**src/rtl/hsiao_secded_dec_pipe.sv**
```systemverilog
// rtl/hsiao_secded_dec_pipe.sv - two-stage Hsiao SECDED decoder with error counters and first-fatal capture
module hsiao_secded_dec_pipe #(
  parameter int K     = 64,
  parameter int R     = 8,
  parameter int CNT_W = 16
) (
  input  logic                     clk,
  input  logic                     reset_n,
  input  logic                     enable,
  input  logic                     i_valid,
  input  logic [K+R-1:0]           i_code,
  input  logic                     i_cnt_clr,
  output logic [K-1:0]             o_data,
  output logic                     o_valid,
  output logic                     o_err_detec,
  output logic                     o_err_corr,
  output logic                     o_err_fatal,
  output logic [R-1:0]             o_syndrome,
  output logic [$clog2(K+R)-1:0]   o_err_pos,
  output logic [CNT_W-1:0]         o_corr_cnt,
  output logic [CNT_W-1:0]         o_fatal_cnt,
  output logic [R-1:0]             o_first_fatal_syn
);

  localparam int N  = K + R;
  localparam int PW = $clog2(N);

  // Column i of H lives at H_TAB[i*R +: R]: weight-3 then weight-5 data columns, unit check columns.
  function automatic logic [N*R-1:0] build_h();
    logic [N*R-1:0] tab;
    int n;
    tab = '0;
    n   = 0;
    for (int w = 3; w <= 5; w += 2) begin
      for (int v = 0; v < (1 << R); v++) begin
        if ($countones(v) == w && n < K) begin
          tab[n*R +: R] = R'(v);
          n++;
        end
      end
    end
    for (int j = 0; j < R; j++) tab[(K+j)*R +: R] = R'(1 << j);
    return tab;
  endfunction

  localparam logic [N*R-1:0] H_TAB = build_h();

  logic [N-1:0]     s1_code_q, s1_code_d;
  logic             s1_valid_q, s1_valid_d;
  logic [R-1:0]     s1_syn_q, s1_syn_d;

  logic [K-1:0]     data_q, data_d;
  logic             valid_q, valid_d;
  logic             detec_q, detec_d;
  logic             corr_q, corr_d;
  logic             fatal_q, fatal_d;
  logic [R-1:0]     syn_q, syn_d;
  logic [PW-1:0]    pos_q, pos_d;
  logic [CNT_W-1:0] corr_cnt_q, corr_cnt_d;
  logic [CNT_W-1:0] fatal_cnt_q, fatal_cnt_d;
  logic [R-1:0]     first_syn_q, first_syn_d;

  logic [R-1:0]     in_syn;
  logic             hit;
  logic             data_hit;
  logic [PW-1:0]    hit_pos;
  logic [K-1:0]     fixed_data;

  always_comb begin
    in_syn = '0;
    for (int i = 0; i < N; i++) begin
      if (i_code[i]) in_syn = in_syn ^ H_TAB[i*R +: R];
    end
  end

  always_comb begin
    hit      = 1'b0;
    data_hit = 1'b0;
    hit_pos  = '0;
    for (int i = 0; i < N; i++) begin
      if (s1_syn_q == H_TAB[i*R +: R]) begin
        hit     = 1'b1;
        hit_pos = PW'(i);
        if (i < K) data_hit = 1'b1;
      end
    end
    fixed_data = s1_code_q[K-1:0] ^ (data_hit ? (K'(1) << hit_pos) : '0);
  end

  always_comb begin
    s1_code_d   = s1_code_q;
    s1_valid_d  = s1_valid_q;
    s1_syn_d    = s1_syn_q;
    data_d      = data_q;
    valid_d     = valid_q;
    detec_d     = detec_q;
    corr_d      = corr_q;
    fatal_d     = fatal_q;
    syn_d       = syn_q;
    pos_d       = pos_q;
    corr_cnt_d  = corr_cnt_q;
    fatal_cnt_d = fatal_cnt_q;
    first_syn_d = first_syn_q;

    if (enable) begin
      s1_code_d  = i_code;
      s1_valid_d = i_valid;
      s1_syn_d   = in_syn;

      // Bubble slots present all-zero outputs.
      valid_d = s1_valid_q;
      data_d  = s1_valid_q ? fixed_data : '0;
      syn_d   = s1_valid_q ? s1_syn_q : '0;
      detec_d = s1_valid_q && (s1_syn_q != '0);
      corr_d  = s1_valid_q && hit;
      fatal_d = s1_valid_q && (s1_syn_q != '0) && !hit;
      pos_d   = (s1_valid_q && hit) ? hit_pos : '0;

      // Clear wins over any word leaving the pipe in the same cycle.
      if (i_cnt_clr) begin
        corr_cnt_d  = '0;
        fatal_cnt_d = '0;
        first_syn_d = '0;
      end else begin
        if (corr_d && corr_cnt_q != '1)   corr_cnt_d  = corr_cnt_q + 1'b1;
        if (fatal_d && fatal_cnt_q != '1) fatal_cnt_d = fatal_cnt_q + 1'b1;
        // A fatal syndrome is never zero, so zero means nothing captured yet.
        if (fatal_d && first_syn_q == '0) first_syn_d = s1_syn_q;
      end
    end
  end

  always_ff @(posedge clk) begin
    if (!reset_n) begin
      s1_code_q   <= '0;
      s1_valid_q  <= 1'b0;
      s1_syn_q    <= '0;
      data_q      <= '0;
      valid_q     <= 1'b0;
      detec_q     <= 1'b0;
      corr_q      <= 1'b0;
      fatal_q     <= 1'b0;
      syn_q       <= '0;
      pos_q       <= '0;
      corr_cnt_q  <= '0;
      fatal_cnt_q <= '0;
      first_syn_q <= '0;
    end else begin
      s1_code_q   <= s1_code_d;
      s1_valid_q  <= s1_valid_d;
      s1_syn_q    <= s1_syn_d;
      data_q      <= data_d;
      valid_q     <= valid_d;
      detec_q     <= detec_d;
      corr_q      <= corr_d;
      fatal_q     <= fatal_d;
      syn_q       <= syn_d;
      pos_q       <= pos_d;
      corr_cnt_q  <= corr_cnt_d;
      fatal_cnt_q <= fatal_cnt_d;
      first_syn_q <= first_syn_d;
    end
  end

  assign o_data            = data_q;
  assign o_valid           = valid_q;
  assign o_err_detec       = detec_q;
  assign o_err_corr        = corr_q;
  assign o_err_fatal       = fatal_q;
  assign o_syndrome        = syn_q;
  assign o_err_pos         = pos_q;
  assign o_corr_cnt        = corr_cnt_q;
  assign o_fatal_cnt       = fatal_cnt_q;
  assign o_first_fatal_syn = first_syn_q;

endmodule

```
**config.mk**
```make
export PLATFORM = asap7
export DESIGN_NAME = hsiao_secded_dec_pipe
export DESIGN_NICKNAME = d
export VERILOG_FILES = /design/src/rtl/hsiao_secded_dec_pipe.sv
export SDC_FILE = /design/constraint.sdc
export NUM_CORES = 1
export LEC_CHECK = 0
export BUFFER_PORTS_ARGS = -buffer_cell BUFx3_ASAP7_75t_R
export CAP_MARGIN = 20
export CELL_PAD_IN_SITES_DETAIL_PLACEMENT = 1
export CELL_PAD_IN_SITES_GLOBAL_PLACEMENT = 2
export CORE_UTILIZATION = 28
export CORNER = BC
export CTS_BUF_LIST = BUFx2_ASAP7_75t_R BUFx4_ASAP7_75t_R BUFx8_ASAP7_75t_R
export CTS_CLUSTER_DIAMETER = 8
export DETAILED_ROUTE_END_ITERATION = 10
export PLACE_DENSITY_LB_ADDON = 0.12
export SYNTH_ARGS = -nofsm -noshare
export SYNTH_HDL_FRONTEND = slang
export SYNTH_SLANG_ARGS = --single-unit
```
**constraint.sdc**
```tcl
# times in ps, capacitances in fF
create_clock -name clk -period 275 [get_ports clk]
set_input_delay 27.5 -clock clk [delete_from_list [all_inputs] [get_ports clk]]
set_output_delay 27.5 -clock clk [all_outputs]
set_load 5 [all_outputs]
```
**asap7_excerpts/config.mk**
```make
# Some lines of asap7/config.mk
# A value set with ?= is a default, which the design's own settings replace.
export DONT_USE_CELLS          = *x1p*_ASAP7* *xp*_ASAP7*
export DONT_USE_CELLS          += SDF* ICG*
export IO_PLACER_H             ?= M4
export IO_PLACER_V             ?= M5
export PLACE_DENSITY ?= 0.60
export MIN_ROUTING_LAYER       ?= M2
export MIN_CLK_ROUTING_LAYER   ?= M4
export MAX_ROUTING_LAYER       ?= M7
```
**asap7_excerpts/tech.lef**
```lef
# Some lines of asap7/lef/asap7_tech_1x_201209.lef
LAYER M2
  TYPE ROUTING ;
  DIRECTION HORIZONTAL ;
  WIDTH 0.018 ;
  PITCH 0.045 0.036 ;
END M2
LAYER M3
  TYPE ROUTING ;
  DIRECTION VERTICAL ;
  PITCH 0.036 ;
  WIDTH 0.018 ;
END M3
LAYER M4
  TYPE ROUTING ;
  DIRECTION HORIZONTAL ;
  PITCH 0.048 ;
  WIDTH 0.024 ;
END M4
LAYER M5
  TYPE ROUTING ;
  DIRECTION VERTICAL ;
  PITCH 0.048 ;
  WIDTH 0.024 ;
END M5
LAYER M6
  TYPE ROUTING ;
  DIRECTION HORIZONTAL ;
  PITCH 0.064 ;
  WIDTH 0.032 ;
END M6
LAYER M7
  TYPE ROUTING ;
  DIRECTION VERTICAL ;
  PITCH 0.064 ;
  WIDTH 0.032 ;
  TYPE ROUTING ;
  DIRECTION VERTICAL ;
END M7
# Some lines of asap7/lef/asap7sc7p5t_28_R_1x_220121a.lef
SITE asap7sc7p5t
  CLASS CORE ;
  SIZE 0.054 BY 0.270 ;
END asap7sc7p5t
```
**asap7_excerpts/setRC.tcl**
```tcl
# Some lines of asap7/setRC.tcl
# kohm/um and fF/um, for estimates until the routed wires are extracted.
set_layer_rc -layer M2 -resistance 4.62311E-02 -capacitance 1.84542E-01
set_layer_rc -layer M3 -resistance 3.63251E-02 -capacitance 1.53955E-01
set_layer_rc -layer M4 -resistance 2.03083E-02 -capacitance 1.89434E-01
set_layer_rc -layer M5 -resistance 1.93005E-02 -capacitance 1.71593E-01
set_layer_rc -layer M6 -resistance 1.18619E-02 -capacitance 1.76146E-01
set_layer_rc -layer M7 -resistance 1.25311E-02 -capacitance 1.47030E-01
set_wire_rc -signal -resistance 3.23151E-02 -capacitance 1.73323E-01
set_wire_rc -clock -resistance 5.13971E-02 -capacitance 1.44549E-01
```
**asap7_excerpts/cells.lib**
```liberty
/* An excerpt, not the whole library; the values are those that the flow read. It holds, for a
   selection of cell families, the type with the most instances after synthesis (run 1). It also
   covers part of the worst setup path after layout (run 1). Some of that path's arcs have their
   delay table, in full. Units and nominal conditions, the same in each file, are given once.
   Everything else is left out. */
/* asap7/lib/NLDM/asap7sc7p5t_AO_RVT_FF_nldm_211120.lib.gz */
library (asap7sc7p5t_AO_RVT_FF_nldm_211120) {
  delay_model : table_lookup;
  capacitive_load_unit (1,ff);
  leakage_power_unit : "1pW";
  time_unit : "1ps";
  voltage_unit : "1V";
  nom_temperature : 0;
  nom_voltage : 0.77;
  operating_conditions (PVT_0P77V_0C) {
    process : 1;
    temperature : 0;
    voltage : 0.77;
  }
  lu_table_template (delay_template_7x7_x1) {
    variable_1 : input_net_transition;
    variable_2 : total_output_net_capacitance;
  }
  cell (AOI21x1_ASAP7_75t_R) {
    area : 0.11664;
    pin (Y) {
      direction : output;
      function : "(!A1 * !B) + (!A2 * !B)";
      max_capacitance : 23.04;
      timing () {
        related_pin : "A2";
        timing_sense : negative_unate;
        timing_type : combinational;
        cell_rise (delay_template_7x7_x1) {
          index_1 ("5, 10, 20, 40, 80, 160, 320");
          index_2 ("0.36, 0.72, 1.44, 2.88, 5.76, 11.52, 23.04");
          values ( \
            "6.61904, 7.57595, 9.43794, 13.1391, 20.4504, 35.0378, 64.2007", \
            "7.76555, 8.77546, 10.6628, 14.3608, 21.6687, 36.3202, 65.4578", \
            "9.39493, 10.5845, 12.7651, 16.7629, 24.143, 38.7732, 67.8957", \
            "11.7534, 13.1869, 15.8286, 20.4805, 28.7235, 43.594, 72.5818", \
            "15.2158, 17.0023, 20.3459, 26.1667, 36.0269, 52.7429, 82.5106", \
            "20.6427, 22.9044, 27.1395, 34.3163, 46.5634, 66.3428, 100.886", \
            "29.273, 32.1719, 37.6842, 47.0505, 62.379, 87.3435, 128.041" \
          );
        }
      }
    }
    pin (A1) {
      direction : input;
      capacitance : 1.23979;
    }
    pin (A2) {
      direction : input;
      capacitance : 1.08977;
    }
    pin (B) {
      direction : input;
      capacitance : 1.24162;
    }
  }
}
/* asap7/lib/NLDM/asap7sc7p5t_INVBUF_RVT_FF_nldm_220122.lib.gz */
library (asap7sc7p5t_INVBUF_RVT_FF_nldm_211120) {
  lu_table_template (delay_template_7x7_x1) {
    variable_1 : input_net_transition;
    variable_2 : total_output_net_capacitance;
  }
  cell (BUFx3_ASAP7_75t_R) {
    area : 0.08748;
    pin (Y) {
      direction : output;
      function : "A";
      max_capacitance : 92.16;
      timing () {
        related_pin : "A";
        timing_sense : positive_unate;
        timing_type : combinational;
        cell_fall (delay_template_7x7_x1) {
          index_1 ("5, 10, 20, 40, 80, 160, 320");
          index_2 ("1.44, 2.88, 5.76, 11.52, 23.04, 46.08, 92.16");
          values ( \
            "12.1753, 13.7857, 16.5021, 21.2998, 30.376, 48.2728, 83.9723", \
            "13.7892, 15.4008, 18.1104, 22.91, 31.9999, 49.9048, 85.5989", \
            "16.8735, 18.4813, 21.196, 26.0084, 35.091, 52.977, 88.6855", \
            "21.4569, 23.1935, 26.0286, 30.9357, 40.0614, 57.9568, 93.6266", \
            "27.9178, 29.7985, 32.795, 37.8172, 47.0131, 64.9496, 100.498", \
            "36.7644, 38.8452, 42.1467, 47.4446, 56.6964, 74.5096, 110.114", \
            "49.6091, 51.953, 55.6697, 61.3955, 71.0156, 88.8578, 124.479" \
          );
        }
      }
    }
    pin (A) {
      direction : input;
      capacitance : 0.693513;
    }
  }
  cell (INVx1_ASAP7_75t_R) {
    area : 0.04374;
    leakage_power () {
      value : 32.6162;
    }
    pin (Y) {
      direction : output;
      function : "!A";
      max_capacitance : 46.08;
    }
    pin (A) {
      direction : input;
      capacitance : 0.683716;
    }
  }
}
/* asap7/lib/NLDM/asap7sc7p5t_SIMPLE_RVT_FF_nldm_211120.lib.gz */
library (asap7sc7p5t_SIMPLE_RVT_FF_nldm_250407) {
  lu_table_template (delay_template_7x7) {
    variable_1 : input_net_transition;
    variable_2 : total_output_net_capacitance;
  }
  cell (AND2x2_ASAP7_75t_R) {
    area : 0.08748;
    cell_leakage_power : 91.3895;
    leakage_power () {
      value : 91.3895;
    }
    pin (Y) {
      direction : output;
      function : "(A * B)";
      max_capacitance : 92.16;
    }
    pin (A) {
      direction : input;
      capacitance : 0.565527;
    }
    pin (B) {
      direction : input;
      capacitance : 0.577011;
    }
  }
  cell (OR4x1_ASAP7_75t_R) {
    area : 0.10206;
    pin (Y) {
      direction : output;
      function : "(A) + (B) + (C) + (D)";
      max_capacitance : 46.08;
      timing () {
        related_pin : "A";
        timing_sense : positive_unate;
        timing_type : combinational;
        cell_fall (delay_template_7x7) {
          index_1 ("5, 10, 20, 40, 80, 160, 320");
          index_2 ("0.72, 1.44, 2.88, 5.76, 11.52, 23.04, 46.08");
          values ( \
            "21.6998, 24.5747, 29.284, 37.2037, 51.3206, 78.2612, 131.569", \
            "22.7491, 25.6279, 30.3266, 38.2458, 52.3677, 79.3021, 132.608", \
            "25.4538, 28.3186, 33.0125, 40.9382, 55.0602, 81.9959, 135.314", \
            "30.3312, 33.297, 38.0753, 46.0905, 60.2347, 87.1943, 140.498", \
            "37.6556, 40.5978, 45.3613, 53.4889, 67.9403, 95.1434, 148.431", \
            "48.9856, 52.0806, 56.9736, 65.1252, 79.5009, 106.748, 160.398", \
            "67.2928, 70.6477, 75.931, 84.2752, 98.6505, 125.812, 179.486" \
          );
        }
      }
    }
    pin (A) {
      direction : input;
      capacitance : 0.65693;
    }
    pin (B) {
      direction : input;
      capacitance : 0.613645;
    }
    pin (C) {
      direction : input;
      capacitance : 0.612334;
    }
    pin (D) {
      direction : input;
      capacitance : 0.630443;
    }
  }
  cell (XNOR2x2_ASAP7_75t_R) {
    area : 0.16038;
    cell_leakage_power : 154.365;
    leakage_power () {
      value : 154.365;
    }
    pin (Y) {
      direction : output;
      function : "(A * B) + (!A * !B)";
      max_capacitance : 92.16;
    }
    pin (A) {
      direction : input;
      capacitance : 1.08224;
    }
    pin (B) {
      direction : input;
      capacitance : 1.01434;
    }
  }
}
/* asap7/lib/NLDM/asap7sc7p5t_SEQ_RVT_FF_nldm_220123.lib */
library (asap7sc7p5t_SEQ_RVT_FF_nldm_220123) {
  cell (DFFHQNx1_ASAP7_75t_R) {
    area : 0.2916;
    leakage_power () {
      value : 150.698;
    }
    pin (QN) {
      direction : output;
      function : "IQN";
      max_capacitance : 46.08;
    }
    pin (CLK) {
      direction : input;
      capacitance : 0.52201;
    }
    pin (D) {
      direction : input;
      capacitance : 0.62135;
    }
    ff (IQN,IQNN) {
      clocked_on : "CLK";
      next_state : "!D";
    }
  }
}
```
* After elaboration in Yosys (flattened, before gate mapping)
Cells that the tools add are included.
** Storage, ports and cells
- Bits in registers :: 196
** Cells by class
- Multiplexer cells :: 225
- Shift operators :: 1
- Equality and inequality tests :: 74
- Reduce and logical (&&, ||, !) cells :: 15
- Add/subtract/negate cells :: 2
- Bitwise gates (word level) :: 72
** Operator list (count)
- $mux W7 :: 89
- $mux W8 :: 25
- $eq A8 B8 Y1 const B :: 22
- $not A3 Y3 :: 55
- $eq A8 B7 Y1 const B :: 18
- $eq A8 B6 Y1 const B :: 16
- $mux W64 :: 2
- $mux W6 :: 16
- $mux W1 :: 74
- $eq A8 B5 Y1 const B :: 8
- $mux W16 :: 4
- $shl A1 B7 Y64 const A :: 1
- $xor A64 B64 Y64 :: 1
- $mux W5 :: 8
- $not A5 Y5 :: 8
- $add A16 B1 Y16 const B :: 2
- $eq A8 B4 Y1 const B :: 4
- $ne A16 B16 Y1 const B :: 2
- $eq A8 B3 Y1 const B :: 2
- $mux W4 :: 4
- $eq A8 B1 Y1 const B :: 1
- $eq A8 B2 Y1 const B :: 1
- $logic_not A8 Y1 :: 1
- $not A1 Y1 :: 8
- other kinds (7) :: 17

* Longest topological paths before layout
Gate-level depths: netlist (run 1).
- Word-level depth :: 136
- Depth in mapped cells :: 13
- Gate-level depth less buffers :: 9

* Least setup slack after synthesis (run 1)
Ideal clock, no wire load.
- Path type :: flip-flop to flip-flop
- Start :: reg corr_cnt_q[0] (netlist: o_corr_cnt[0])
- End :: reg corr_cnt_q[10] (netlist: o_corr_cnt[10])
- Arrival time :: 307.4 ps
- Library setup time :: 8.2 ps
- Clock period less this slack :: 315.7 ps
- Setup slack :: -40.7 ps
- Cell stages (with the launch flop) :: 11
- Cells stage by stage :: DFFHQNx1 OR4x1 OR4x1 OR4x1 OR4x1 OR2x2 OR3x1 AND5x2 BUFx6f AO21x1 AO21x1
** On the way
- Word-level cells in the longest chain between the ends :: 4
- Elaborated cells on any way between the ends :: 7
- Those cells by class :: add/sub: 1; eq/ne: 1; mux: 2; reduce/logical: 3
** Ends and longest elaborated chain
- from (decl) :: line 59 : logic [CNT_W-1:0] corr_cnt_q, corr_cnt_d;
- from (signal assigned) :: line 159 : corr_cnt_q <= corr_cnt_d;
- parallel branches: the longest is 4 deep, another holds $add A16 B1 Y16
Parallel ways; which one is timed is not known. The select of a mux whose other input is x is not followed.
A chain may end at the register's enable or synchronous reset.

* Final worst setup path (run 1)
- Start :: reg s1_syn_q[0]
- End :: reg corr_cnt_q[5] (netlist: o_corr_cnt[5])
** On the way
- Word-level cells in the longest chain between the ends :: 77
- Elaborated cells on any way between the ends :: 148
- Those cells by class :: eq/ne: 72; mux: 72; reduce/logical: 4
** Ends and longest elaborated chain
- from (decl) :: line 50 : logic [R-1:0] s1_syn_q, s1_syn_d;
- from (signal assigned) :: line 151 : s1_syn_q <= s1_syn_d;
- $eq A8 B3 Y1 :: line 81 : if (s1_syn_q == H_TAB[i*R +: R]) begin
- $mux W1 (71 in a row) :: line 81
- $mux W1 * :: line 81
- $logic_and A1 B1 Y1 * :: line 115 : corr_d = s1_valid_q && hit;
- $logic_and A1 B1 Y1 * :: line 125 : if (corr_d && corr_cnt_q != '1) corr_cnt_d = corr_cnt_q + 1'b1;
- $reduce_bool A2 Y1 (no line) *
- $reduce_and A2 Y1 (no line) *
Every way passes the cells marked *; elsewhere a longest branch is shown, timed or not.

* The excerpt's cells in the synthesized netlist (run 1)
** Instances and area
- DFFHQNx1 :: count 196, area 57.154 um2
- XNOR2x2 :: count 175, area 28.066 um2
- INVx1 :: count 144, area 6.299 um2
- AND2x2 :: count 127, area 11.110 um2
- OR4x1 :: count 17, area 1.735 um2
- BUFx3 :: count 9, area 0.787 um2
- AOI21x1 :: count 8, area 0.933 um2
- other types (28) :: count 607, area 64.035 um2
- all cells :: count 1283, area 170.119 um2

* Slew, load and delay along the final worst setup path (run 1)
Extracted parasitics: loads include the wires, and delays are computed at the effective capacitance, not at the whole load.
** Launch
- Path type :: flip-flop to flip-flop
- Clock arrival at the launching flip-flop :: 52.1 ps
** Arc by arc
- DFFHQNx2 :: arc CLK->QN, edges rise->fall, input wire delay 0.0 ps, input slew 14.3 ps, output load 7.78 fF, arc delay 56.4 ps
- BUFx3 :: arc A->Y, edges fall->fall, input wire delay 0.6 ps, input slew 35.1 ps, output load 1.58 fF, arc delay 20.4 ps
- AND4x2 :: arc A->Y, edges fall->fall, input wire delay 0.1 ps, input slew 7.1 ps, output load 3.50 fF, arc delay 15.5 ps
- AND4x1 :: arc A->Y, edges fall->fall, input wire delay 0.4 ps, input slew 12.2 ps, output load 1.69 fF, arc delay 15.0 ps
- OR3x1 :: arc C->Y, edges fall->fall, input wire delay 0.1 ps, input slew 11.2 ps, output load 1.09 fF, arc delay 22.1 ps
- OR5x1 :: arc A->Y, edges fall->fall, input wire delay 0.2 ps, input slew 10.4 ps, output load 1.79 fF, arc delay 30.3 ps
- OR4x1 :: arc A->Y, edges fall->fall, input wire delay 0.1 ps, input slew 17.4 ps, output load 3.47 fF, arc delay 33.8 ps
- OR4x1 :: arc D->Y, edges fall->fall, input wire delay 0.4 ps, input slew 24.5 ps, output load 4.29 fF, arc delay 39.5 ps
- AOI21x1 :: arc A2->Y, edges fall->rise, input wire delay 0.5 ps, input slew 29.2 ps, output load 2.47 fF, arc delay 17.2 ps
- BUFx2 :: arc A->Y, edges rise->rise, input wire delay 0.2 ps, input slew 30.1 ps, output load 3.76 fF, arc delay 22.3 ps
- AO221x1 :: arc A2->Y, edges rise->rise, input wire delay 0.5 ps, input slew 15.3 ps, output load 0.71 fF, arc delay 21.7 ps
** End of the path
- Arrival time :: 349.6 ps
- Data required time :: 319.2 ps
- Setup slack :: -30.5 ps

==> impl_metrics.prom, run 1 <==
# TYPE chip_impl_metric gauge
chip_impl_metric{name="area.sequential",unit="um2"} 57.2
chip_impl_metric{name="synthCells",unit=""} 1283
chip_impl_metric{name="reg2regPathDepth",unit=""} 10
chip_impl_metric{name="synth_cell_type_count",unit=""} 35
chip_impl_metric{name="setup_ws",unit="ps"} -30.5
chip_impl_metric{name="hpwlAfterDp",unit="um"} 4260
chip_impl_metric{name="route.detailed.wl_per_inst",unit="um"} 2.90
chip_impl_metric{name="worstPathBufferInverterCount",unit=""} 2
chip_impl_metric{name="worstSkewPairLatency",unit="ps"} 55
chip_impl_metric{name="powerDensity",unit="nW/um2"} 18300
chip_impl_metric{name="fp.coreArea",unit="um2"} 597
chip_impl_metric{name="hold_viol_final",unit=""} 0
chip_impl_metric{name="yosysSeqAreaShare",unit="%"} 33.6
chip_impl_info{name="hold_end",value="s1_code_q[47]"} 1
chip_impl_metric{name="first_global_vias",unit=""} 12100
chip_impl_metric{name="viasPerCell",unit=""} 7.02
chip_impl_info{name="cp-start-kind",value="flop"} 1
chip_impl_metric{name="synth_area",unit="um2"} 170
chip_impl_metric{name="cts_made_buffers",unit=""} 17
chip_impl_metric{name="timing_worst_slew_pin_value",unit="ps"} 118
chip_impl_metric{name="remaining_drc_errors",unit=""} 0
chip_impl_info{name="cp_cell_sequence",value="BUFx3 > AND4x2 > AND4x1 > OR3x1 > OR5x1 > OR4x1 > OR4x1 > AOI21x1 > BUFx2 > AO221x1"} 1
chip_impl_metric{name="ant_nets",unit=""} 0
chip_impl_metric{name="setup_violations",unit=""} 45
chip_impl_metric{name="postSynthRegisterBits",unit=""} 196
chip_impl_metric{name="boundaryPins",unit=""} 200
chip_impl_metric{name="relSlewSlack",unit="%"} 63.2
chip_impl_info{name="violations",value="setup timing"} 1
chip_impl_info{name="cts-root-buf",value="BUFx8_ASAP7_75t_R"} 1
chip_impl_info{name="cpMostUsedCell",value="OR4x1_ASAP7_75t_R"} 1
chip_impl_metric{name="diodes",unit=""} 0
chip_impl_metric{name="syn-num-nets",unit=""} 1360
chip_impl_metric{name="syn-mean-instance-area",unit="um2"} 0.133
chip_impl_metric{name="via_count",unit=""} 13000
chip_impl_metric{name="data_required_time_at_the_worst_endpoint",unit="ps"} 319
chip_impl_metric{name="grt_util_all_layers",unit="%"} 9.13
chip_impl_metric{name="holdPathStages",unit=""} 3
chip_impl_metric{name="row_count",unit=""} 90
chip_impl_metric{name="start_util",unit="%"} 28.5
chip_impl_metric{name="cp_slowest_stage_delay",unit="ps"} 56
chip_impl_metric{name="synth.yosys.warnings",unit=""} 1
chip_impl_metric{name="finalWirelength",unit="um"} 5370
chip_impl_metric{name="grt_first_pass_wirelength",unit="um"} 7670
chip_impl_metric{name="finClkSkew",unit="ps"} 5.56
chip_impl_metric{name="htreeDepth",unit=""} 4
chip_impl_metric{name="clk_transition_reported_paths",unit="ps"} 16
chip_impl_metric{name="critPathMaxFanout",unit=""} 7
chip_impl_metric{name="multi_input_comb_area",unit="um2"} 102
chip_impl_metric{name="first_drt_iteration_drcs",unit=""} 236
chip_impl_info{name="critical_path.endpoint_type",value="flop"} 1
chip_impl_metric{name="max_freq",unit="GHz"} 3.27
chip_impl_metric{name="finalWorstPathRequiredPeriod",unit="ps"} 305
chip_impl_info{name="worstSetupPathType",value="reg2reg"} 1
chip_impl_metric{name="final_min_period_over_clock_period",unit="%"} 111
chip_impl_metric{name="die_w",unit="um"} 26.6
chip_impl_metric{name="globalRouteOverflowTotal",unit=""} 0
chip_impl_info{name="rsz0062_at_grt",value="yes"} 1
chip_impl_metric{name="place_congestion",unit=""} 0.586
chip_impl_metric{name="dp_worst_setup_slack",unit="ps"} -47.9
chip_impl_info{name="outcome",value="finished, violations left"} 1
chip_impl_metric{name="fp.dieH",unit="um"} 26.6
chip_impl_metric{name="maximum_count_of_clock_buffers_along_a_single_path",unit=""} 2
chip_impl_info{name="cts_tree",value="built"} 1
chip_impl_metric{name="dieArea",unit="um2"} 710
chip_impl_info{name="worst_path_dominant_cell_family",value="simple AND/OR/NAND/NOR gates"} 1
chip_impl_info{name="min_path_type",value="in2reg"} 1
chip_impl_metric{name="layout.nets",unit=""} 1739
chip_impl_metric{name="worst-endpoint-arrival",unit="ps"} 350
chip_impl_metric{name="flow.area_growth_from_synthesis",unit="%"} 25.7
chip_impl_metric{name="yosys.area.top_type_share",unit="%"} 33.6
chip_impl_metric{name="timing_max_transition_violations_final",unit=""} 0
chip_impl_info{name="slowest_stage",value="DFFHQNx2_ASAP7_75t_R"} 1
chip_impl_metric{name="grt_start_max_net_pins",unit=""} 67
chip_impl_info{name="synth_top_cells_by_area",value="DFFHQNx1_ASAP7_75t_R (34%), XNOR2x2_ASAP7_75t_R (16%), AND2x2_ASAP7_75t_R (6.5%), OA211x2_ASAP7_75t_R (5.5%), AO22x1_ASAP7_75t_R (4.9%)"} 1
chip_impl_metric{name="vdd_drop_max",unit="mV"} 5.54
chip_impl_metric{name="final_layout_size_suffix_gt1_share",unit="%"} 56.9
chip_impl_info{name="crit-reg2reg-launch",value="s1_syn_q[0]"} 1
chip_impl_metric{name="clock_sinks",unit=""} 196
chip_impl_metric{name="finalSetupTns",unit="ps"} -787
chip_impl_metric{name="io_buffer_count",unit=""} 199
chip_impl_metric{name="detailedRoute.firstPassIterationCount",unit=""} 3
chip_impl_metric{name="r2r_setup_slack",unit="ps"} -30
chip_impl_metric{name="power.leakage",unit="nW"} 160
chip_impl_info{name="r2r-end",value="o_corr_cnt[5]"} 1
chip_impl_metric{name="max_capacitance_violation_count",unit=""} 0
chip_impl_info{name="synth_top_area_cell",value="DFFHQNx1_ASAP7_75t_R"} 1
chip_impl_metric{name="final.fill_count",unit=""} 3429
chip_impl_info{name="worst_hold_startpoint",value="i_code[47]"} 1
layout by cell type, fill, tap and decap left out, types with 13 or more instances in the layout:
master and instances:
AND2x2_ASAP7_75t_R 118, AND3x1_ASAP7_75t_R 43, AND5x1_ASAP7_75t_R 13, AO21x1_ASAP7_75t_R 38, AO22x1_ASAP7_75t_R 63, AO32x1_ASAP7_75t_R 22, BUFx2_ASAP7_75t_R 67, BUFx3_ASAP7_75t_R 353
BUFx6f_ASAP7_75t_R 19, BUFx8_ASAP7_75t_R 18, DFFHQNx1_ASAP7_75t_R 191, INVx1_ASAP7_75t_R 140, NAND2x1_ASAP7_75t_R 91, NOR2x1_ASAP7_75t_R 31, OA211x2_ASAP7_75t_R 80, OA21x2_ASAP7_75t_R 21
OAI21x1_ASAP7_75t_R 19, OAI22x1_ASAP7_75t_R 13, OR4x1_ASAP7_75t_R 16, XNOR2x2_ASAP7_75t_R 175, XOR2x2_ASAP7_75t_R 37
worst max-delay path by stage:
stage	from	endpoint	slack [ps]	cells after the start
2_1_floorplan	o_corr_cnt[0]	o_corr_cnt[10]	-29	10
3_3_place_gp	s1_syn_q[0]	o_corr_cnt[10]	-43	10
3_5_place_dp	s1_syn_q[0]	o_corr_cnt[5]	-48	10
4_1_cts	s1_syn_q[0]	o_corr_cnt[14]	-24	10
5_1_grt	s1_syn_q[0]	o_corr_cnt[14]	-34	10
6_report	s1_syn_q[0]	o_corr_cnt[5]	-30	10
tightest hold or removal path: cells and delay by family:
family | cells | cell delay (ps)
buffers and inverters | 2 | 24
AO/OA/AOI/OAI | 1 | 21
synth_stat cells (all sizes together):
cell type and instances:
XOR2 37, AO21 38, OR4 17, OAI22 13
AO221 2, AO22 64, AO32 23, NOR3 3
OR2 8, OA211 80, AND2 127, OR5 8
NAND3 1, DFFHQN 196, OA31 1, AOI22 1
INV 145, BUF 82, OA22 1, NOR2 34
AND5 13, AOI21 8, OAI21 19, OR3 9
NAND2 94, AND3 48, AND4 15, OA21 21
XNOR2 175
metal layers:
| layer | GRT usage [%] | wire length [um] |
|---|---|---|
| M4 | 2.51 | 267 |
| M2 | 20.9 | 2320 |
| M5 | 2.00 | 112 |
| M3 | 18.9 | 2670 |
| M6 | 0 | 0 |
| M7 | 0 | 0 |
registers in the layout (all words and copies together), names as in the netlist:
register / cells
o_err_detec: 1
o_corr_cnt: 16
o_syndrome: 8
s1_code_q: 64
o_err_fatal: 1
o_data: 64
o_fatal_cnt: 16
s1_syn_q: 8
o_first_fatal_syn: 8
o_valid: 1
o_err_corr: 1
o_err_pos: 7
s1_valid_q: 1
cell families (layout without fill, tap and decap cells):
kind of cell           Yosys count  count (layout)  share of synthesized area [%]
AND/OR/NAND/NOR                377             378                           20.3
flip-flops                     196             196                           33.6
XOR/XNOR                       212             212                           20.0
AO/OA/AOI/OAI                  271             271                           18.6
buffers and inverters          227             615                           7.44
cell type report:
type	instances	share of cell area (%)
Timing Repair Buffer	441	18.1
Tap cell	180	2.46
Inverter	145	3.01
Multi-Input combinational cell	861	47.5
Clock inverter	11	0.648
Sequential cell	196	26.8
Clock buffer	18	1.47
where the power goes:
part | internal (W) | switching (W)
clock network | 0.000321 | 0.000416
logic | 0.00110 | 0.000852
registers | 0.00116 | 0.0000609
repair_timing:
item                                   4_1_cts  5_1_grt
pin swaps                                   18       41
endpoints found under the hold margin       65        0
setup buffers                               14        7
setup endpoints to repair                   46       45
hold buffers                                66        0
resized for setup                           23       11
gates cloned                                 2        1
metrics by stage:
step / power [W] / hold WS [ps] / cell area, um2 / instances / util (%)
4_1_cts: 0.00389 / 0.545 / 213 / 1844 / 35.6
3_3_place_gp: 0.00306 / 38.3 / 201 / 1733 / 33.7
6_report: 0.00391 / 6.86 / 214 / 1852 / 35.8
5_1_grt: 0.00404 / 1.91 / 214 / 1852 / 35.8
3_5_place_dp: 0.00306 / 37.9 / 201 / 1733 / 33.7
2_1_floorplan: 0.00255 / 36.3 / 171 / 1283 / -
No activity file was read; power rests on OpenSTA's default activity.
==> run 2, diff against run 1 <==
--- a/config.mk
+++ b/config.mk
@@ -14,7 +14,7 @@
 export CTS_BUF_LIST = BUFx2_ASAP7_75t_R BUFx4_ASAP7_75t_R BUFx8_ASAP7_75t_R
 export CTS_CLUSTER_DIAMETER = 8
 export DETAILED_ROUTE_END_ITERATION = 10
-export PLACE_DENSITY_LB_ADDON = 0.12
+export PLACE_DENSITY = 0.69
 export SYNTH_ARGS = -nofsm -noshare
 export SYNTH_HDL_FRONTEND = slang
 export SYNTH_SLANG_ARGS = --single-unit
==> constraint.sdc (replaced) <==
# times in ps, capacitances in fF
create_clock -name clk -period 288 [get_ports clk]
set_input_delay 28.8 -clock clk [delete_from_list [all_inputs] [get_ports clk]]
set_output_delay 28.8 -clock clk [all_outputs]
set_load 5 [all_outputs]
==> run 2 against run 1 <==
  * The flow still finishes with violations (setup timing)
  * Clock-buffer cell count rose by 1
  * Via count down 1.1%
  * Sequential share of layout area barely moved
  * Clock power is 6.1% higher
  * Maximum frequency grew 1.3%
  * Non-clock buffer count down 23
  * Sequential power fell by 5%
  * Largest cell class unchanged
  * Largest power group unchanged
==> impl_metrics.prom, run 2 (synthesis gave the netlist of run 1 again) <==
# TYPE chip_impl_metric gauge
chip_impl_metric{name="wl_m2",unit="um"} 2190
chip_impl_info{name="violations",value="setup timing"} 1
chip_impl_metric{name="final_min_period_over_clock_period",unit="%"} 105
chip_impl_metric{name="grt_first_pass_wirelength",unit="um"} 7470
chip_impl_metric{name="row_count",unit=""} 90
chip_impl_metric{name="clock_sinks",unit=""} 196
chip_impl_info{name="rsz0062_at_grt",value="yes"} 1
chip_impl_metric{name="ant_nets",unit=""} 0
chip_impl_metric{name="fp.coreArea",unit="um2"} 597
chip_impl_metric{name="dp_worst_setup_slack",unit="ps"} -22.7
chip_impl_metric{name="m4RoutedLength",unit="um"} 298
chip_impl_metric{name="multi_input_comb_area",unit="um2"} 102
chip_impl_metric{name="grt_start_max_net_pins",unit=""} 67
chip_impl_metric{name="clk_transition_reported_paths",unit="ps"} 17
chip_impl_info{name="layout.cells.most_common",value="BUFx3_ASAP7_75t_R"} 1
chip_impl_metric{name="relSlewSlack",unit="%"} 61.6
chip_impl_metric{name="cts_made_buffers",unit=""} 17
chip_impl_metric{name="vdd_drop_max",unit="mV"} 5.18
chip_impl_metric{name="diodes",unit=""} 0
chip_impl_info{name="critical_path.endpoint_type",value="flop"} 1
chip_impl_metric{name="powerDensity",unit="nW/um2"} 17600
chip_impl_metric{name="placement.cell_area",unit="um2"} 201
chip_impl_metric{name="final_core_utilization",unit="%"} 35.8
chip_impl_metric{name="final.fill_count",unit=""} 3396
chip_impl_metric{name="first_global_vias",unit=""} 12100
chip_impl_metric{name="finalWirelength",unit="um"} 5170
chip_impl_info{name="worstSetupPathType",value="reg2reg"} 1
chip_impl_info{name="min_path_type",value="in2reg"} 1
chip_impl_metric{name="maximum_count_of_clock_buffers_along_a_single_path",unit=""} 2
chip_impl_metric{name="worstSkewPairLatency",unit="ps"} 55
chip_impl_metric{name="grt_util_all_layers",unit="%"} 8.77
chip_impl_metric{name="max_capacitance_violation_count",unit=""} 0
chip_impl_metric{name="first_drt_iteration_drcs",unit=""} 243
chip_impl_metric{name="layout.nets",unit=""} 1716
chip_impl_metric{name="via_count",unit=""} 12900
chip_impl_metric{name="globalRouteOverflowTotal",unit=""} 0
chip_impl_info{name="outcome",value="finished, violations left"} 1
chip_impl_metric{name="worst-endpoint-arrival",unit="ps"} 348
chip_impl_metric{name="place_congestion",unit=""} 0.586
chip_impl_metric{name="finClkSkew",unit="ps"} 5.51
chip_impl_metric{name="htreeDepth",unit=""} 4
chip_impl_metric{name="io_buffer_count",unit=""} 199
chip_impl_metric{name="fp.dieH",unit="um"} 26.6
chip_impl_metric{name="hold_viol_final",unit=""} 0
chip_impl_metric{name="data_required_time_at_the_worst_endpoint",unit="ps"} 334
chip_impl_metric{name="boundaryPins",unit=""} 200
chip_impl_metric{name="m3_wirelength",unit="um"} 2580
chip_impl_metric{name="finalWorstPathRequiredPeriod",unit="ps"} 302
chip_impl_info{name="cts-root-buf",value="BUFx8_ASAP7_75t_R"} 1
chip_impl_metric{name="power.leakage",unit="nW"} 159
chip_impl_metric{name="hpwlAfterDp",unit="um"} 4070
chip_impl_info{name="cp-start-kind",value="flop"} 1
chip_impl_metric{name="start_util",unit="%"} 28.5
chip_impl_metric{name="max_freq",unit="GHz"} 3.32
chip_impl_metric{name="flow.area_growth_from_synthesis",unit="%"} 25.5
chip_impl_info{name="cts_tree",value="built"} 1
chip_impl_metric{name="hold_slack",unit="ps"} 5.27
chip_impl_metric{name="viasPerCell",unit=""} 7.02
chip_impl_metric{name="setup_violations",unit=""} 27
chip_impl_metric{name="route.detailed.wl_per_inst",unit="um"} 2.82
chip_impl_metric{name="critPathMaxFanout",unit=""} 6
chip_impl_metric{name="setup_ws",unit="ps"} -13.5
chip_impl_metric{name="detailedRoute.firstPassIterationCount",unit=""} 3
chip_impl_metric{name="final_layout_size_suffix_gt1_share",unit="%"} 55.8
chip_impl_metric{name="timing_max_transition_violations_final",unit=""} 0
chip_impl_metric{name="die_w",unit="um"} 26.6
chip_impl_metric{name="remaining_drc_errors",unit=""} 0
chip_impl_metric{name="stdcell_area",unit="um2"} 214
chip_impl_metric{name="timing_worst_slew_pin_value",unit="ps"} 123
chip_impl_metric{name="dieArea",unit="um2"} 710
chip_impl_info{name="layout.cells.most_common_list",value="BUFx3_ASAP7_75t_R (329), DFFHQNx1_ASAP7_75t_R (192), XNOR2x2_ASAP7_75t_R (175), INVx1_ASAP7_75t_R (141), AND2x2_ASAP7_75t_R (118)"} 1
chip_impl_metric{name="area.sequential",unit="um2"} 57.2
-- run 2: cell count changes in the layout (fill, tap and decap cells not counted), sizes merged --
| cell | before | now |
|---|---|---|
| BUF | 459 | 437 |
| CKINVDC | 2 | 5 |
| INV | 154 | 153 |
-- run 2: cell type report --
type                            count  share of cell area [%]
Clock buffer                       19                    1.51
Sequential cell                   196                    26.8
Timing Repair Buffer              418                    17.5
Clock inverter                     13                    1.21
Multi-Input combinational cell    861                    47.6
Tap cell                          180                    2.46
Inverter                          145                    3.00
-- run 2: path summary, 6_finish.rpt --
check | startpoint | endpoint | slack, ps | cells after the start
hold reg to reg | o_first_fatal_syn[7] | o_first_fatal_syn[7] | 39 | 1
setup / recovery | s1_syn_q[3] | o_corr_cnt[1] | -14 | 11
hold / removal | i_valid | s1_valid_q | 5 | 3
setup reg to reg | s1_syn_q[3] | o_corr_cnt[1] | -14 | 11
-- run 2: timing repair --
item                                    in CTS  in global routing
gates resized for setup                     16                 10
cloned                                       1                  1
endpoints found under the hold margin       65                  0
setup buffers                               11                  3
hold buffers                                65                  0
pin swaps                                   19                 12
endpoints found under the setup margin      32                 40
-- run 2: metal layers --
| layer | part of all wire, % | GRT usage [%] |
|---|---|---|
| M2 | 42 | 20.2 |
| M3 | 50 | 18.3 |
| M4 | 5.8 | 2.24 |
| M5 | 1.9 | 1.70 |
| M6 | 0 | 0 |
| M7 | 0 | 0 |
-- run 2: worst max-delay path: stages (launching register included) --
cell,delay [ps]
DFFHQNx2_ASAP7_75t_R,53
AND2x4_ASAP7_75t_R,23
AND3x1_ASAP7_75t_R,18
BUFx6f_ASAP7_75t_R,16
AND2x2_ASAP7_75t_R,16
OR4x1_ASAP7_75t_R,27
OR4x2_ASAP7_75t_R,35
OR4x1_ASAP7_75t_R,38
AOI21x1_ASAP7_75t_R,18
BUFx6f_ASAP7_75t_R,18
AO21x1_ASAP7_75t_R,12
AO21x1_ASAP7_75t_R,13
-- run 2: report_power, final --
part / switching (W) / internal, W
Combinational: 0.000807 / 0.00101
Clock: 0.000450 / 0.000332
Sequential: 0.0000541 / 0.00111
Total: 0.00131 / 0.00245
-- run 2: per-stage QoR --
| step | setup TNS, ps | power (W) | std cells |
|---|---|---|---|
| CTS | -73.6 | 0.00376 | 1828 |
| global placement | -332 | 0.00291 | 1719 |
| detailed placement | -405 | 0.00291 | 1719 |
| global route | -366 | 0.00388 | 1832 |
| finish | -212 | 0.00376 | 1832 |
| floorplan | -291 | 0.00243 | 1283 |
==> run 3, diff against run 2 <==
--- a/config.mk
+++ b/config.mk
@@ -7,14 +7,14 @@
 export LEC_CHECK = 0
 export BUFFER_PORTS_ARGS = -buffer_cell BUFx3_ASAP7_75t_R
 export CAP_MARGIN = 20
-export CELL_PAD_IN_SITES_DETAIL_PLACEMENT = 1
-export CELL_PAD_IN_SITES_GLOBAL_PLACEMENT = 2
+export CELL_PAD_IN_SITES_DETAIL_PLACEMENT = 0
+export CELL_PAD_IN_SITES_GLOBAL_PLACEMENT = 1
 export CORE_UTILIZATION = 28
 export CORNER = BC
 export CTS_BUF_LIST = BUFx2_ASAP7_75t_R BUFx4_ASAP7_75t_R BUFx8_ASAP7_75t_R
 export CTS_CLUSTER_DIAMETER = 8
 export DETAILED_ROUTE_END_ITERATION = 10
-export PLACE_DENSITY = 0.69
+export PLACE_DENSITY = 0.61
 export SYNTH_ARGS = -nofsm -noshare
 export SYNTH_HDL_FRONTEND = slang
 export SYNTH_SLANG_ARGS = --single-unit
==> run 3 against run 2 <==
  * The run still ends with setup timing unresolved
  * Sequential share of layout area about the same
  * Routed wire length down 4.3%
  * Sequential power about the same
  * Register-to-register slack about the same
  * Sequential cell count unchanged
  * Largest power group unchanged
==> impl_metrics.prom, run 3 (synthesis gave the netlist of run 1 again) <==
# TYPE chip_impl_metric gauge
chip_impl_metric{name="data_required_time_at_the_worst_endpoint",unit="ps"} 333
chip_impl_metric{name="timing_max_transition_violations_final",unit=""} 0
chip_impl_metric{name="finalWirelength",unit="um"} 4950
chip_impl_metric{name="critPathMaxFanout",unit=""} 5
chip_impl_metric{name="holdPathStages",unit=""} 3
chip_impl_metric{name="start_util",unit="%"} 28.5
chip_impl_metric{name="setup_violations",unit=""} 30
chip_impl_info{name="r2r-end",value="o_corr_cnt[10]"} 1
chip_impl_info{name="worstSetupPathType",value="reg2reg"} 1
chip_impl_metric{name="finalWorstPathRequiredPeriod",unit="ps"} 301
chip_impl_metric{name="m3_wirelength",unit="um"} 2440
chip_impl_metric{name="m4RoutedLength",unit="um"} 342
chip_impl_metric{name="route.detailed.wl_per_inst",unit="um"} 2.70
chip_impl_metric{name="ant_nets",unit=""} 0
chip_impl_metric{name="io_buffer_count",unit=""} 199
chip_impl_metric{name="hold_viol_final",unit=""} 0
chip_impl_metric{name="diodes",unit=""} 0
chip_impl_metric{name="max_freq",unit="GHz"} 3.33
chip_impl_metric{name="final_core_utilization",unit="%"} 35.7
chip_impl_metric{name="worstSkewPairLatency",unit="ps"} 53
chip_impl_metric{name="max_capacitance_violation_count",unit=""} 0
chip_impl_info{name="min_path_type",value="in2reg"} 1
chip_impl_metric{name="viasPerCell",unit=""} 7.13
chip_impl_metric{name="first_global_vias",unit=""} 11500
chip_impl_metric{name="internal_power",unit="W"} 0.00243
chip_impl_metric{name="dieArea",unit="um2"} 710
chip_impl_metric{name="placement.cell_area",unit="um2"} 200
chip_impl_metric{name="hpwlAfterDp",unit="um"} 3910
chip_impl_metric{name="layout.nets",unit=""} 1716
chip_impl_metric{name="power.switching_fraction",unit="%"} 34.8
chip_impl_metric{name="fp.coreArea",unit="um2"} 597
chip_impl_metric{name="maximum_count_of_clock_buffers_along_a_single_path",unit=""} 2
chip_impl_info{name="cts-root-buf",value="BUFx8_ASAP7_75t_R"} 1
chip_impl_metric{name="place_congestion",unit=""} 0.582
chip_impl_metric{name="boundaryPins",unit=""} 200
chip_impl_metric{name="clk_transition_reported_paths",unit="ps"} 17
chip_impl_info{name="outcome",value="finished, violations left"} 1
chip_impl_metric{name="powerDensity",unit="nW/um2"} 17500
chip_impl_info{name="crit-reg2reg-launch",value="s1_syn_q[3]"} 1
chip_impl_info{name="cp-start-kind",value="flop"} 1
chip_impl_metric{name="worst-endpoint-arrival",unit="ps"} 346
chip_impl_metric{name="power_frac_seq",unit="%"} 31.1
chip_impl_metric{name="remaining_drc_errors",unit=""} 0
chip_impl_metric{name="grt_first_pass_wirelength",unit="um"} 7120
chip_impl_metric{name="grt_start_max_net_pins",unit=""} 86
chip_impl_info{name="hold_end",value="s1_valid_q"} 1
chip_impl_metric{name="finClkSkew",unit="ps"} 4.14
chip_impl_metric{name="grt_util_all_layers",unit="%"} 8.36
chip_impl_metric{name="clock_power_share",unit="%"} 20.1
chip_impl_metric{name="first_drt_iteration_drcs",unit=""} 300
chip_impl_metric{name="flow.area_growth_from_synthesis",unit="%"} 25.3
chip_impl_metric{name="p_sw",unit="W"} 0.00130
chip_impl_metric{name="wl_m2",unit="um"} 2070
chip_impl_metric{name="globalRouteOverflowTotal",unit=""} 0
chip_impl_metric{name="relSlewSlack",unit="%"} 52.7
chip_impl_info{name="violations",value="setup timing"} 1
chip_impl_info{name="layout.cells.most_common",value="BUFx3_ASAP7_75t_R"} 1
chip_impl_metric{name="via_count",unit=""} 13100
chip_impl_info{name="layout.cells.most_common_list",value="BUFx3_ASAP7_75t_R (330), DFFHQNx1_ASAP7_75t_R (193), XNOR2x2_ASAP7_75t_R (175), INVx1_ASAP7_75t_R (142), AND2x2_ASAP7_75t_R (119)"} 1
chip_impl_metric{name="row_count",unit=""} 90
chip_impl_metric{name="final_min_period_over_clock_period",unit="%"} 104
chip_impl_info{name="worst_hold_startpoint",value="i_valid"} 1
chip_impl_metric{name="combPwrFrac",unit="%"} 48.8
chip_impl_metric{name="stdcell_area",unit="um2"} 213
chip_impl_metric{name="r2r_setup_slack",unit="ps"} -13
chip_impl_metric{name="power.leakage",unit="nW"} 158
chip_impl_info{name="critical_path.endpoint_type",value="flop"} 1
chip_impl_metric{name="timing_worst_slew_pin_value",unit="ps"} 151
chip_impl_info{name="cts_tree",value="built"} 1
chip_impl_metric{name="detailedRoute.firstPassIterationCount",unit=""} 4
chip_impl_metric{name="vdd_drop_max",unit="mV"} 5.39
chip_impl_metric{name="setup_ws",unit="ps"} -12.7
chip_impl_info{name="rsz0062_at_grt",value="yes"} 1
chip_impl_metric{name="final.fill_count",unit=""} 2825
chip_impl_metric{name="cts_made_buffers",unit=""} 17
chip_impl_metric{name="reg2regPathDepth",unit=""} 10
chip_impl_metric{name="die_w",unit="um"} 26.6
chip_impl_metric{name="htreeDepth",unit=""} 4
chip_impl_metric{name="final_layout_size_suffix_gt1_share",unit="%"} 55.8
chip_impl_metric{name="clock_sinks",unit=""} 196
chip_impl_metric{name="fp.dieH",unit="um"} 26.6
-- run 3: final cells by class --
type / instances / area (um2) / area share (%)
clock buffer: 19 / 3.12 / 1.46
clock inverter: 12 / 2.55 / 1.20
inverter: 145 / 6.40 / 3.00
multi-input combinational: 861 / 102 / 47.7
sequential: 196 / 57.2 / 26.8
tap: 180 / 5.25 / 2.46
timing repair buffer: 418 / 36.8 / 17.3
-- run 3: layer usage --
metal / global-route usage (%) / share of wire (%) / vias to the layer above
M1: - / - / 5017
M2: 19.6 / 42 / 7290
M3: 17.0 / 49 / 633
M4: 2.39 / 6.9 / 110
M5: 1.63 / 1.8 / 0
M6: 0 / 0 / 0
M7: 0 / 0 / -
-- run 3: worst max-delay path by stage --
stage / depth (start not counted) / to / slack, ps / start
after floorplan: 10 / o_corr_cnt[10] / -16 / o_corr_cnt[0]
after global placement: 10 / o_corr_cnt[10] / -20 / s1_syn_q[2]
after detailed placement: 10 / o_corr_cnt[1] / -23 / s1_syn_q[2]
after CTS: 11 / o_corr_cnt[10] / -10 / s1_syn_q[5]
after global routing: 11 / o_corr_cnt[10] / -19 / s1_syn_q[5]
final: 10 / o_corr_cnt[10] / -13 / s1_syn_q[3]
-- run 3: power groups by stage --
stage | sequential [W] | clock (W) | combinational (W)
floorplan | 0.00118 | 0 | 0.00125
global placement | 0.00119 | 0 | 0.00172
detailed placement | 0.00119 | 0 | 0.00172
CTS | 0.00116 | 0.000764 | 0.00179
global route | 0.00116 | 0.000796 | 0.00188
finish | 0.00116 | 0.000749 | 0.00182
-- run 3: through the flow --
step	cells	setup slack, ps	setup TNS (ps)	power (W)	hold WS [ps]
floorplan	1283	-15.8	-291	0.00243	36.3
global placement	1718	-19.7	-339	0.00291	37.4
detailed placement	1718	-23.0	-463	0.00291	37.9
CTS	1824	-10.5	-118	0.00372	2.38
global route	1831	-18.9	-350	0.00384	1.68
finish	1831	-12.7	-169	0.00373	5.75
-- run 3: worst max-delay path: stages (launching register included) --
cell                  delay (ps)
DFFHQNx2_ASAP7_75t_R          53
XOR2x2_ASAP7_75t_R            29
AND5x1_ASAP7_75t_R            21
AO21x1_ASAP7_75t_R            17
OR5x1_ASAP7_75t_R             36
OR4x1_ASAP7_75t_R             34
OR4x1_ASAP7_75t_R             40
AOI21x1_ASAP7_75t_R           17
BUFx6f_ASAP7_75t_R            18
AO21x1_ASAP7_75t_R            11
AO21x1_ASAP7_75t_R            14
-- run 3: timing repair --
action | in CTS | in global routing
hold buffers | 65 | 0
pin swaps | 34 | 7
endpoints found under the setup margin | 35 | 40
resized for setup | 16 | 11
gates cloned | 4 | 0
setup buffers | 6 | 7
hold endpoints to repair | 65 | 0
